[src/rtl/spi_arb_pkg.sv]
// spi_arb_pkg: shared state encoding and spi_master word widths
package spi_arb_pkg;
    typedef enum logic [1:0] {IDLE, LAUNCH, RUN, DONE} state_t;
    localparam int SPI_TX_W = 12;
    localparam int SPI_RX_W = 8;
endpackage

[src/rtl/spi_master_arbiter_rr_pick.sv]
// rr_pick: combinational round-robin picker, searching upward from ptr with wrap-around
module rr_pick #(
    parameter int NREQ = 4
) (
    input  logic [NREQ-1:0]         req,
    input  logic [$clog2(NREQ)-1:0] ptr,
    output logic [NREQ-1:0]         win,
    output logic [$clog2(NREQ)-1:0] win_idx,
    output logic                    any
);
    localparam int IW = $clog2(NREQ);
    // walk offsets high to low so the nearest requester at or above ptr wins last
    always_comb begin
        win_idx = '0;
        for (int k = NREQ - 1; k >= 0; k--)
            if (req[(int'(ptr) + k) % NREQ]) win_idx = IW'((int'(ptr) + k) % NREQ);
    end
    assign any = |req;
    assign win = any ? NREQ'(1) << win_idx : '0;
endmodule

[src/rtl/spi_master_arbiter.sv]
// spi_master_arbiter: round-robin sharing of one spi_master among NREQ requesters
module spi_master_arbiter
    import spi_arb_pkg::*;
#(
    parameter int NREQ          = 4,
    parameter int TX_W          = SPI_TX_W,
    parameter int RX_W          = SPI_RX_W,
    parameter int START_TIMEOUT = 200000
) (
    input  logic                 clk,
    input  logic                 rst,
    input  logic [NREQ-1:0]      req,
    input  logic [NREQ*TX_W-1:0] req_data,
    output logic [NREQ-1:0]      gnt,
    output logic [NREQ-1:0]      done,
    output logic                 err,
    output logic [RX_W-1:0]      rsp_data,
    output logic                 spi_start,
    output logic [TX_W-1:0]      spi_tx_data,
    input  logic                 spi_busy,
    input  logic [RX_W-1:0]      spi_rx_data,
    input  logic                 spi_rx_rdy
);
    localparam int IW = $clog2(NREQ);
    localparam int CW = $clog2(START_TIMEOUT + 1);

    state_t          state, state_nx;
    logic [IW-1:0]   ptr, ptr_nx, widx, widx_nx, pick_idx;
    logic [NREQ-1:0] pick_win, gnt_nx, done_nx;
    logic            pick_any, err_nx, start_nx, got_rx, got_nx, rx_prev, rx_edge;
    logic [CW-1:0]   cnt, cnt_nx;
    logic [RX_W-1:0] rx_cap, cap_nx, rsp_nx;
    logic [TX_W-1:0] tx_nx;

    rr_pick #(.NREQ(NREQ)) u_pick (
        .req     (req),
        .ptr     (ptr),
        .win     (pick_win),
        .win_idx (pick_idx),
        .any     (pick_any)
    );

    assign rx_edge = spi_rx_rdy & ~rx_prev;

    always_comb begin
        state_nx = state;
        ptr_nx   = ptr;
        widx_nx  = widx;
        gnt_nx   = gnt;
        done_nx  = '0;
        err_nx   = err;
        rsp_nx   = rsp_data;
        start_nx = spi_start;
        tx_nx    = spi_tx_data;
        cnt_nx   = cnt;
        got_nx   = got_rx;
        cap_nx   = rx_cap;
        case (state)
            IDLE: if (pick_any) begin
                state_nx = LAUNCH;
                gnt_nx   = pick_win;
                widx_nx  = pick_idx;
                tx_nx    = req_data[pick_idx*TX_W +: TX_W];
                start_nx = 1'b1;
                cnt_nx   = '0;
                got_nx   = 1'b0;
            end
            LAUNCH: begin
                cnt_nx = (cnt == CW'(START_TIMEOUT)) ? cnt : cnt + CW'(1);
                if (spi_busy) begin
                    state_nx = RUN;
                    start_nx = 1'b0;
                end else if (cnt >= CW'(START_TIMEOUT - 1)) begin
                    state_nx = DONE;
                    start_nx = 1'b0;
                    done_nx  = gnt;
                    err_nx   = 1'b1;
                    rsp_nx   = '0;
                end
            end
            RUN: begin
                got_nx = got_rx | rx_edge;
                cap_nx = rx_edge ? spi_rx_data : rx_cap;
                // an edge in the same cycle busy falls still counts
                if (!spi_busy) begin
                    state_nx = DONE;
                    done_nx  = gnt;
                    err_nx   = !got_nx;
                    rsp_nx   = got_nx ? cap_nx : '0;
                end
            end
            default: begin
                state_nx = IDLE;
                gnt_nx   = '0;
                ptr_nx   = (widx == IW'(NREQ - 1)) ? '0 : widx + IW'(1);
            end
        endcase
    end

    always_ff @(posedge clk) begin
        if (rst) begin
            state       <= IDLE;
            ptr         <= '0;
            widx        <= '0;
            gnt         <= '0;
            done        <= '0;
            err         <= 1'b0;
            rsp_data    <= '0;
            spi_start   <= 1'b0;
            spi_tx_data <= '0;
            cnt         <= '0;
            got_rx      <= 1'b0;
            rx_cap      <= '0;
            rx_prev     <= 1'b1;
        end else begin
            state       <= state_nx;
            ptr         <= ptr_nx;
            widx        <= widx_nx;
            gnt         <= gnt_nx;
            done        <= done_nx;
            err         <= err_nx;
            rsp_data    <= rsp_nx;
            spi_start   <= start_nx;
            spi_tx_data <= tx_nx;
            cnt         <= cnt_nx;
            got_rx      <= got_nx;
            rx_cap      <= cap_nx;
            rx_prev     <= spi_rx_rdy;
        end
    end
endmodule

[config.mk]
export PLATFORM = ihp-sg13g2
export DESIGN_NAME = spi_master_arbiter
export DESIGN_NICKNAME = d
export VERILOG_FILES = /design/src/rtl/spi_arb_pkg.sv /design/src/rtl/spi_master_arbiter_rr_pick.sv /design/src/rtl/spi_master_arbiter.sv
export SDC_FILE = /design/constraint.sdc
export NUM_CORES = 1
export LEC_CHECK = 0
export BUFFER_PORTS_ARGS = -buffer_cell sg13g2_buf_2
export CORE_UTILIZATION = 55
export CTS_BUF_LIST = sg13g2_buf_4 sg13g2_buf_8
export CTS_CLUSTER_SIZE = 5
export DETAILED_ROUTE_END_ITERATION = 8
export PLACE_DENSITY = 0.78
export RECOVER_POWER = 25
export SETUP_SLACK_MARGIN = 0.05
export SYNTH_ARGS = -nofsm -noshare
export SYNTH_HDL_FRONTEND = slang
export SYNTH_SLANG_ARGS = --single-unit
export TNS_END_PERCENT = 50
[constraint.sdc]
create_clock -name clk -period 1.3 [get_ports clk]
set_input_delay 0.065 -clock clk [delete_from_list [all_inputs] [get_ports clk]]
set_output_delay 0.065 -clock clk [all_outputs]
set_load 0.1 [all_outputs]
==> metrics, run 1 <==
Worst VDD drop=11.33 mV; layout cell share with drive strength beyond 1=0.1817; # DRC=0; Vias/cell=5.898; Max Clock Freq=between 800 and 900 MHz; post-route ant nets=0; Worst Hold Class=in2reg; TritonRoute pass-1 iters=4; antenna diode count=0; min Tclk post-route=1192 ps; initial antenna violation count=0; CP bufs+invs=1; CP cell instances=nand4_1, o21ai_1, a21oi_1, o21ai_1, buf_2, and3_1; Syn Area/Cell=about 15 sq um; H-tree depth=4; Power Total=4.886 mW; root buffer cell=buf_4; Req. time, crit path=1510 ps; Clock Path Buffers=2; hold slack=between 30 and 40 ps; max incr delay on CP=210 ps; Arr. time, crit path=~1400 ps; Die Footprint=21920 sq um; Mapped Cells=459; clock skew=4.077 ps; Power per Cell Area=540.0 nW/um^2; core footprint=12370 sq um; Synth area leader=dfrbpq_1; final setup TNS=0 ps; largest net degree at the start of global routing=17; status=complete, but fails checks; Final period util=0.9173; RSZ-0062 raised after global routing=yes; Final nets=732; Placed Area=between 8000 and 9000 sq um; Detailed Route Iter0 Violations=330; Area Overhead vs Synth=28.70%; grt total ovfl=0; Starting Density=0.5686; Synth cell types=32; Yosys top cell area share=0.4459; Setup violations, final=0; Syn. warnings=1; Clk pin slew, worst setup/hold paths=30 ps; top cells by area, synth=dfrbpq_1 45%, a21oi_1 6.3%, o21ai_1 5.9%, nand3_1 4.6%, nand2_1 3.7%; Max Cap Viol=0; Final Hold Fails=0; Worst-Skew Late Latency=330 ps; slowest stage cell, crit path=dfrbpq_1; num rows=29; Worst setup EP type=flip-flop; pre-CTS WS=61.71 ps; Largest delay share family, worst path=compound AO/OA/AOI/OAI gates; register area share after synthesis=0.4459; I/O Pins=94; final core occ=0.7318; clk sinks=64; die width=148.1 um; Most common cell on crit path=o21ai_1; crit start category=flip-flop; TritonCTS Buffers=17; pins over their fanout limit=1; Port-buffer cells=93; type of the worst setup path=reg2reg; first-pass GRT wire length=~24000 um; tap cells=0; post-DP HPWL=around 12000 um; Cell Count Post-Placement=628; Slew @ Worst Pin=456.0 ps; Final Instance Count excl. Fillers=666; final worst-path setup slack=about 110 ps; Final Max Tran Viols=0; Static Leakage=258.1 nW; die height=approximately 150 um; Final Cell Area=9048 sq um; WL/cell=23.33 um; CTS tree=built; vias=3928; total global-route track usage=0.09820; drt total wl=15540 um; number of global-route vias before repair=3861; FF+latch count, synth=64; Worst Path Max Fanout=5; Netlist Area Pre-Place=7031 sq um; violated checks=fanout limit; max_slew headroom=0.8182; RD Place Congestion=0.5443
## layer usage
metal | up-vias | track usage | routed length, um
Metal5 | - | 0 | 0
Metal1 | 2018 | - | -
Metal3 | 121 | 0.1457 | 6246
Metal4 | 0 | 0.001679 | 604
Metal2 | 1789 | 0.2588 | 8685
## power breakdown
| group | switching (mW) | total, mW | internal, mW |
|---|---|---|---|
| clock network | 0.541 | 1.47 | 0.925 |
| logic | 0.423 | 0.638 | 0.214 |
| registers | 0.0303 | 2.78 | 2.75 |
## kinds of logic (layout without fill, tap and decap cells)
| kind of cell | count (synthesis) | in the layout | synth area share |
|---|---|---|---|
| AO/OA/AOI/OAI | 118 | 118 | 0.1677 |
| other | 1 | 64 | 0.001032 |
| multiplexers | 8 | 8 | 0.02065 |
| buffers and inverters | 57 | 201 | 0.06865 |
| AND/OR/NAND/NOR | 199 | 199 | 0.2712 |
| flip-flops | 64 | 64 | 0.4459 |
| XOR/XNOR | 12 | 12 | 0.02477 |
## cell usage in the layout, fill, tap and decap left out, types with 2 or more instances in the layout
master	instances
dfrbpq_1	59
dlygate4sd3_1	11
nor2b_1	4
tiehi	64
nand3b_1	4
xnor2_1	2
nand3_1	36
inv_1	12
a21o_1	8
nor2b_2	2
nor3_2	2
a21oi_1	48
a221oi_1	14
and3_1	5
dfrbpq_2	5
buf_8	19
o21ai_1	46
and4_1	4
nand4_1	9
or2_1	4
nand2b_1	16
nor3_1	10
nor4_1	2
buf_2	80
or3_1	16
and4_2	2
nor4_2	4
xor2_1	10
and2_1	15
nand2_1	36
buf_1	75
mux2_1	8
nor2_1	26
buf_4	3
## tightest hold or removal path: stages
cell     delay, ps
buf_2           50
o21ai_1         40
a21oi_1         70
or3_1           80
## state kept, by name, summed over array words and instances (netlist names)
name	cells
cnt	18
done	4
err	1
gnt	4
got_rx	1
ptr	2
rsp_data	8
rx_cap	8
rx_prev	1
spi_start	1
spi_tx_data	12
state	2
widx	2
## layout make-up
type | instances | area (sq um)
Clock buffer | 17 | 391.9
Timing Repair Buffer | 171 | 1550
Tie cell | 64 | 464.5
Multi-Input combinational cell | 337 | 3426
Fill cell | 597 | 3317
Sequential cell | 64 | 3144
Inverter | 13 | 72.58
## timing repair
action	4_1_cts	5_1_grt
setup buffers	0	10
pin swaps	0	11
hold buffers	11	0
setup endpoints to repair	5	31
endpoints found under the hold margin	11	0
gates resized for setup	2	24
## cells in the mapped netlist
| cell | count |
|---|---|
| a21o_1 | 9 |
| a21oi_1 | 49 |
| a221oi_1 | 14 |
| and2_1 | 15 |
| and3_1 | 5 |
| and4_1 | 6 |
| buf_1 | 22 |
| buf_2 | 16 |
| buf_4 | 4 |
| buf_8 | 2 |
| dfrbpq_1 | 64 |
| inv_1 | 12 |
| inv_2 | 1 |
| mux2_1 | 8 |
| nand2_1 | 36 |
| nand2b_1 | 16 |
| nand3_1 | 36 |
| nand3b_1 | 4 |
| nand4_1 | 9 |
| nor2_1 | 26 |
| nor2b_1 | 6 |
| nor3_1 | 10 |
| nor3_2 | 2 |
| nor4_1 | 2 |
| nor4_2 | 4 |
| o21ai_1 | 46 |
| or2_1 | 5 |
| or3_1 | 16 |
| or4_1 | 1 |
| tiehi | 1 |
| xnor2_1 | 2 |
| xor2_1 | 10 |
## final timing paths
check                from             end  slack, ps  depth (start not counted)
max                cnt[0]         done[1]        110                          6
min          req_data[42]  spi_tx_data[6]         40                          4
max reg2reg        cnt[0]         done[1]        110                          6
min reg2reg        gnt[3]         done[3]        300                          1
Power figures use the tool's default switching activity.
==> run 2, diff against run 1 <==
--- a/config.mk
+++ b/config.mk
@@ -6,11 +6,11 @@
 export NUM_CORES = 1
 export LEC_CHECK = 0
 export BUFFER_PORTS_ARGS = -buffer_cell sg13g2_buf_2
-export CORE_UTILIZATION = 55
+export CORE_UTILIZATION = 40
 export CTS_BUF_LIST = sg13g2_buf_4 sg13g2_buf_8
 export CTS_CLUSTER_SIZE = 5
 export DETAILED_ROUTE_END_ITERATION = 8
-export PLACE_DENSITY = 0.78
+export PLACE_DENSITY = 0.59
 export RECOVER_POWER = 25
 export SETUP_SLACK_MARGIN = 0.05
 export SYNTH_ARGS = -nofsm -noshare
==> run 2 against run 1 <==
The flow still finishes with violations (fanout limit); global-route usage is 2.3 points lower; non-clock buffer count is 3 lower; cell count is 0.45% lower; count of clock-buffer cells in the layout stayed put; sequential share of layout area hardly changed; clock skew is 2.5 ps higher; critical path type unchanged.
==> metrics, run 2 (synthesis results as in run 1) <==
CTS tree=built; post-DP HPWL=11990 um (-0.38%); Final Instance Count excl. Fillers=663 (-0.45%); first-pass GRT wire length=23950 um (-2.2%); R2R Setup Slk=120 ps (+20 ps); Largest delay share family, worst path=simple AND/OR/NAND/NOR gates; core footprint=16960 sq um (+37%); die width=167.6 um (+13%); hold path cells=4 (unchanged); layout cell share with drive strength beyond 1=0.1885 (+0.006855); # DRC=0 (unchanged); antenna diode count=0 (unchanged); status=complete, but fails checks; post-route ant nets=0 (unchanged); grt total ovfl=0 (unchanged); RD Place Congestion=0.5720 (+5.1%); Final period util=0.9057 (-0.01160); clock skew=6.623 ps (+2.545 ps); Cell Count Post-Placement=630 (+0.32%); Setup violations, final=0 (unchanged); RSZ-0062 raised after global routing=yes; slowest stage cell, crit path=dfrbpq_1; Final nets=729 (-0.41%); Starting Density=0.4144 (-0.1542); Worst Setup SP=cnt[11]; num rows=34 (+17%); Die Footprint=28080 sq um (+28%); multi-input gate area in the final layout=3429 sq um (+0.11%); Req. time, crit path=1510 ps (about the same); max_slew headroom=0.8264 (+0.008204); Biggest register=cnt; final setup TNS=0 ps (unchanged); crit start category=flip-flop; Max Cap Viol=0 (unchanged); TritonCTS Buffers=17 (unchanged); hold wc startpoint=req_data[40]; most common cell after layout, fill and taps aside=buf_2; total global-route track usage=0.07484 (-0.02336); Worst Hold Class=in2reg; Top Registers=cnt: 18 flops, spi_tx_data: 12 flops; Area Overhead vs Synth=28.59% (about the same); CP bufs+invs=1 (unchanged); Detailed Route Iter0 Violations=144 (-56%); Port-buffer cells=93 (unchanged); RR Startpoint=cnt[11]; root buffer cell=buf_4; Seq. cell area=3144 sq um (unchanged); die height=167.6 um (+13%); WL/cell=23.04 um (-1.2%); number of global-route vias before repair=3850 (-0.28%); Final Max Tran Viols=0 (unchanged); Worst Path Max Fanout=6 (+1); CP cell instances=and4_1, nand4_1, o21ai_1, buf_2, a21oi_1, a21o_1; vias=3714 (-5.4%); max incr delay on CP=230 ps (+20 ps); Max Clock Freq=849.4 MHz (+1.3%); Arr. time, crit path=1390 ps (about the same); Static Leakage=537.7 nW (+110%); type of the worst setup path=reg2reg; TritonRoute pass-1 iters=4 (unchanged); Worst VDD drop=5.597 mV (-51%); Final Hold Fails=0 (unchanged); pins over their fanout limit=1 (unchanged); hold endpoint=spi_tx_data[4]; Slew @ Worst Pin=435.4 ps (-20.57 ps); violated checks=fanout limit; Power per Cell Area=538.9 nW/um^2 (-0.21%); H-tree depth=4 (unchanged); clk sinks=64 (unchanged); Worst-Skew Late Latency=330 ps (about the same); Power Total=4.872 mW (-0.29%); most frequent cells in the layout=83 x buf_2, 68 x buf_1, 64 x tiehi, 59 x dfrbpq_1, 47 x a21oi_1; Worst setup EP type=flip-flop; R2R cell count=6 (unchanged); max reg flops=18 (unchanged); I/O Pins=94 (unchanged); Clock Path Buffers=2 (unchanged); min Tclk post-route=1177 ps (-15.08 ps); Vias/cell=5.602 (-5.0%); initial antenna violation count=0 (unchanged); largest net degree at the start of global routing=17 (unchanged); Clk pin slew, worst setup/hold paths=30 ps (about the same); tap cells=0 (unchanged); drt total wl=15280 um (-1.7%); reg2reg end=cnt[16]; Fillers=1001 (+68%)
run 2: tightest hold or removal path, cell delays in order:
cell and delay [ps]:
buf_2 50, o21ai_1 40, a21oi_1 70, or3_1 70
run 2: timing repair:
action	in CTS	in global routing
hold buffers	10	0
gates resized for setup	0	17
endpoints found under the hold margin	10	0
pin swaps	1	12
setup buffers	0	6
setup endpoints to repair	7	29
run 2: final cells by class:
cell class              count  area share
inverters                  13    0.008027
multi-input cells         337      0.3793
flip-flops and latches     64      0.3478
tie cells                  64     0.05137
repair buffers            168      0.1702
clock buffers              17     0.04335
run 2: per-layer routing:
| layer | wire [um] | vias to the layer above | global-route usage |
|---|---|---|---|
| Metal2 | 8102 | 1629 | 0.1894 |
| Metal1 | - | 2009 | - |
| Metal3 | 6737 | 76 | 0.1181 |
| Metal5 | 0 | - | 0 |
| Metal4 | 438 | 0 | 0 |
run 2: through the flow:
stage               area [sq um]  hold slack [ps]  worst slack (ps)  utilization
floorplan                   7488            170.8             175.1            -
global placement            8399            245.9             73.37       0.4951
detailed placement          8399            249.7             50.05       0.4951
CTS                         8954            10.77             53.65       0.5278
global route                9041            11.38             35.62       0.5329
finish                      9041            27.07             122.6       0.5329
run 2: power by group:
group          switching, mW  internal, mW
Clock                  0.537         0.924
Sequential            0.0293          2.75
Combinational          0.416         0.212
run 2: worst max-delay path by stage:
stage                endpoint  slack (ps)  cells past startpoint
5_1_grt           rsp_data[7]          40                      7
3_5_place_dp      rsp_data[7]          50                      7
4_1_cts        spi_tx_data[2]          50                      6
3_3_place_gp   spi_tx_data[2]          70                      6
6_report              cnt[16]         120                      6
2_1_floorplan         cnt[15]         180                      7
==> run 3, diff against run 2 <==
==> constraint.sdc (replaced) <==
create_clock -name clk -period 1.35 [get_ports clk]
set_input_delay 0.0675 -clock clk [delete_from_list [all_inputs] [get_ports clk]]
set_output_delay 0.0675 -clock clk [all_outputs]
set_load 0.1 [all_outputs]
==> run 3 against run 2 <==
The flow still finishes with violations (fanout limit); setup slack improved by 13 ps; critical path depth stayed put; sequential power decreased by 4%; critical endpoint is now spi_tx_data[7]; via count fell by 0.40%; count of clock-buffer cells in the layout stayed put; global-route usage down 0.078 points.
==> metrics, run 3 (synthesis results as in run 1) <==
clk sinks=64 (unchanged); Biggest register=cnt; Reg power frac=0.570 (about the same); number of global-route vias before repair=3830 (-0.52%); vias=3699 (-0.40%); Arr. time, crit path=1430 ps (+40 ps); first-pass GRT wire length=23790 um (-0.66%); root buffer cell=buf_4; TritonRoute pass-1 iters=4 (unchanged); RR Startpoint=ptr[0]; Clock Path Buffers=2 (unchanged); drt total wl=14920 um (-2.3%); most common cell after layout, fill and taps aside=buf_2; internal power=3.749 mW (-3.6%); tap cells=0 (unchanged); hold slack=26.83 ps (-0.2365 ps); pins over their fanout limit=1 (unchanged); Worst VDD drop=13.49 mV (+140%); Max Clock Freq=823.8 MHz (-3.0%); hold wc startpoint=req_data[38]; Starting Density=0.4144 (unchanged); initial antenna violation count=0 (unchanged); type of the worst setup path=reg2reg; Metal3 Wirelength=6814 um (+1.1%); Worst Setup SP=ptr[0]; total global-route track usage=0.07407 (-0.0007759); Final nets=723 (-0.82%); Static Leakage=538.9 nW (+0.23%); Req. time, crit path=1560 ps (+50 ps); hold path cells=4 (unchanged); Placed Area=8395 sq um (about the same); max reg flops=18 (unchanged); RSZ-0062 raised after global routing=no; Power per Cell Area=522.9 nW/um^2 (-3.0%); largest net degree at the start of global routing=17 (unchanged); I/O Pins=94 (unchanged); Final Instance Count excl. Fillers=657 (-0.90%); Setup violations, final=0 (unchanged); Final Hold Fails=0 (unchanged); min Tclk post-route=1214 ps (+36.60 ps); Final period util=0.8992 (-0.006436); # DRC=0 (unchanged); Cell Count Post-Placement=625 (-0.79%); H-tree depth=4 (unchanged); final setup TNS=0 ps (unchanged); die width=167.6 um (unchanged); Worst-Skew Late Latency=330 ps (about the same); RD Place Congestion=0.5577 (-2.5%); grt total ovfl=0 (unchanged); reg2reg end=spi_tx_data[7]; status=complete, but fails checks; Vias/cell=5.630 (+0.51%); layout cell share with drive strength beyond 1=0.1811 (-0.007411); Worst Path Max Fanout=8 (+2); post-route ant nets=0 (unchanged); Comb pwr share=0.129 (about the same); Metal4 routed WL=136 um (-69%); Worst Hold Class=in2reg; Max Cap Viol=0 (unchanged); Die Footprint=28080 sq um (unchanged); Detailed Route Iter0 Violations=193 (+34%); Top Registers=cnt: 18 flops, spi_tx_data: 12 flops; sw frac=0.2019 (+0.0002233); antenna diode count=0 (unchanged); R2R Setup Slk=140 ps (about the same); Metal2 Wirelength=7970 um (-1.6%); die height=167.6 um (unchanged); Area Overhead vs Synth=27.79%; violated checks=fanout limit; CTS tree=built; Port-buffer cells=93 (unchanged); Clock power frac=0.301 (about the same); WL/cell=22.71 um (-1.4%); Final Cell Area=8985 sq um (-0.62%); clock skew=5.785 ps (-0.8379 ps); most frequent cells in the layout=83 x buf_2, 64 x tiehi, 63 x dfrbpq_1, 61 x buf_1, 49 x a21oi_1; Clk pin slew, worst setup/hold paths=30 ps (about the same); TritonCTS Buffers=17 (unchanged); hold endpoint=spi_tx_data[2]; core footprint=16960 sq um (unchanged); Slew @ Worst Pin=435.8 ps (+0.4663 ps); num rows=34 (unchanged); post-DP HPWL=11780 um (-1.8%); Sw Pwr=0.9486 mW (-3.5%); Final Max Tran Viols=0 (unchanged); crit start category=flip-flop; R2R cell count=6 (unchanged); max_slew headroom=0.8262 (about the same); Worst setup EP type=flip-flop
## run 3: worst max path at each step
stage | slack (ps) | cells past startpoint | end
6_report | 140 | 6 | spi_tx_data[7]
3_5_place_dp | 90 | 6 | spi_tx_data[11]
4_1_cts | 70 | 6 | spi_tx_data[11]
5_1_grt | 50 | 6 | spi_tx_data[11]
3_3_place_gp | 100 | 7 | spi_tx_data[8]
2_1_floorplan | 230 | 7 | cnt[15]
## run 3: through the flow
step	util	power [mW]	worst slack [ps]
final	0.5296	4.699	136.0
after global routing	0.5296	4.865	51.81
after CTS	0.5286	4.737	71.59
after detailed placement	0.4949	3.295	89.57
after global placement	0.4949	3.291	99.81
after floorplan	-	3.110	225.1
## run 3: power groups by stage
stage               clock, mW  combinational, mW  sequential, mW
floorplan                   0              0.244            2.87
global placement            0              0.587            2.70
detailed placement          0              0.591            2.70
CTS                      1.45              0.613            2.68
global route             1.53              0.658            2.68
finish                   1.41              0.608            2.68
## run 3: critical path, cell delays in order, from the launching register on
cell	delay (ps)
dfrbpq_1	230
nand2b_1	110
and4_2	260
buf_4	150
o21ai_1	70
a221oi_1	150
or3_1	130
## run 3: layer usage
layer   part of all wire  up-vias  GRT usage
Metal5                 0        -          0
Metal4            0.0091        0          0
Metal3              0.46       36     0.1205
Metal2              0.53     1669     0.1825
Metal1                 -     1994          -
## run 3: timing repair
| item | in CTS | in global routing |
|---|---|---|
| setup buffers | 0 | 4 |
| gates resized for setup | 0 | 12 |
| setup endpoints to repair | 0 | 24 |
| hold buffers | 11 | 0 |
| hold endpoints to repair | 12 | 0 |
## run 3: layout make-up
class	count	area, sq um
timing repair buffer	162	1504
tie	64	464.5
sequential	64	3137
fill	1013	7980
clock buffer	17	391.9
multi-input combinational	337	3415
inverter	13	72.58
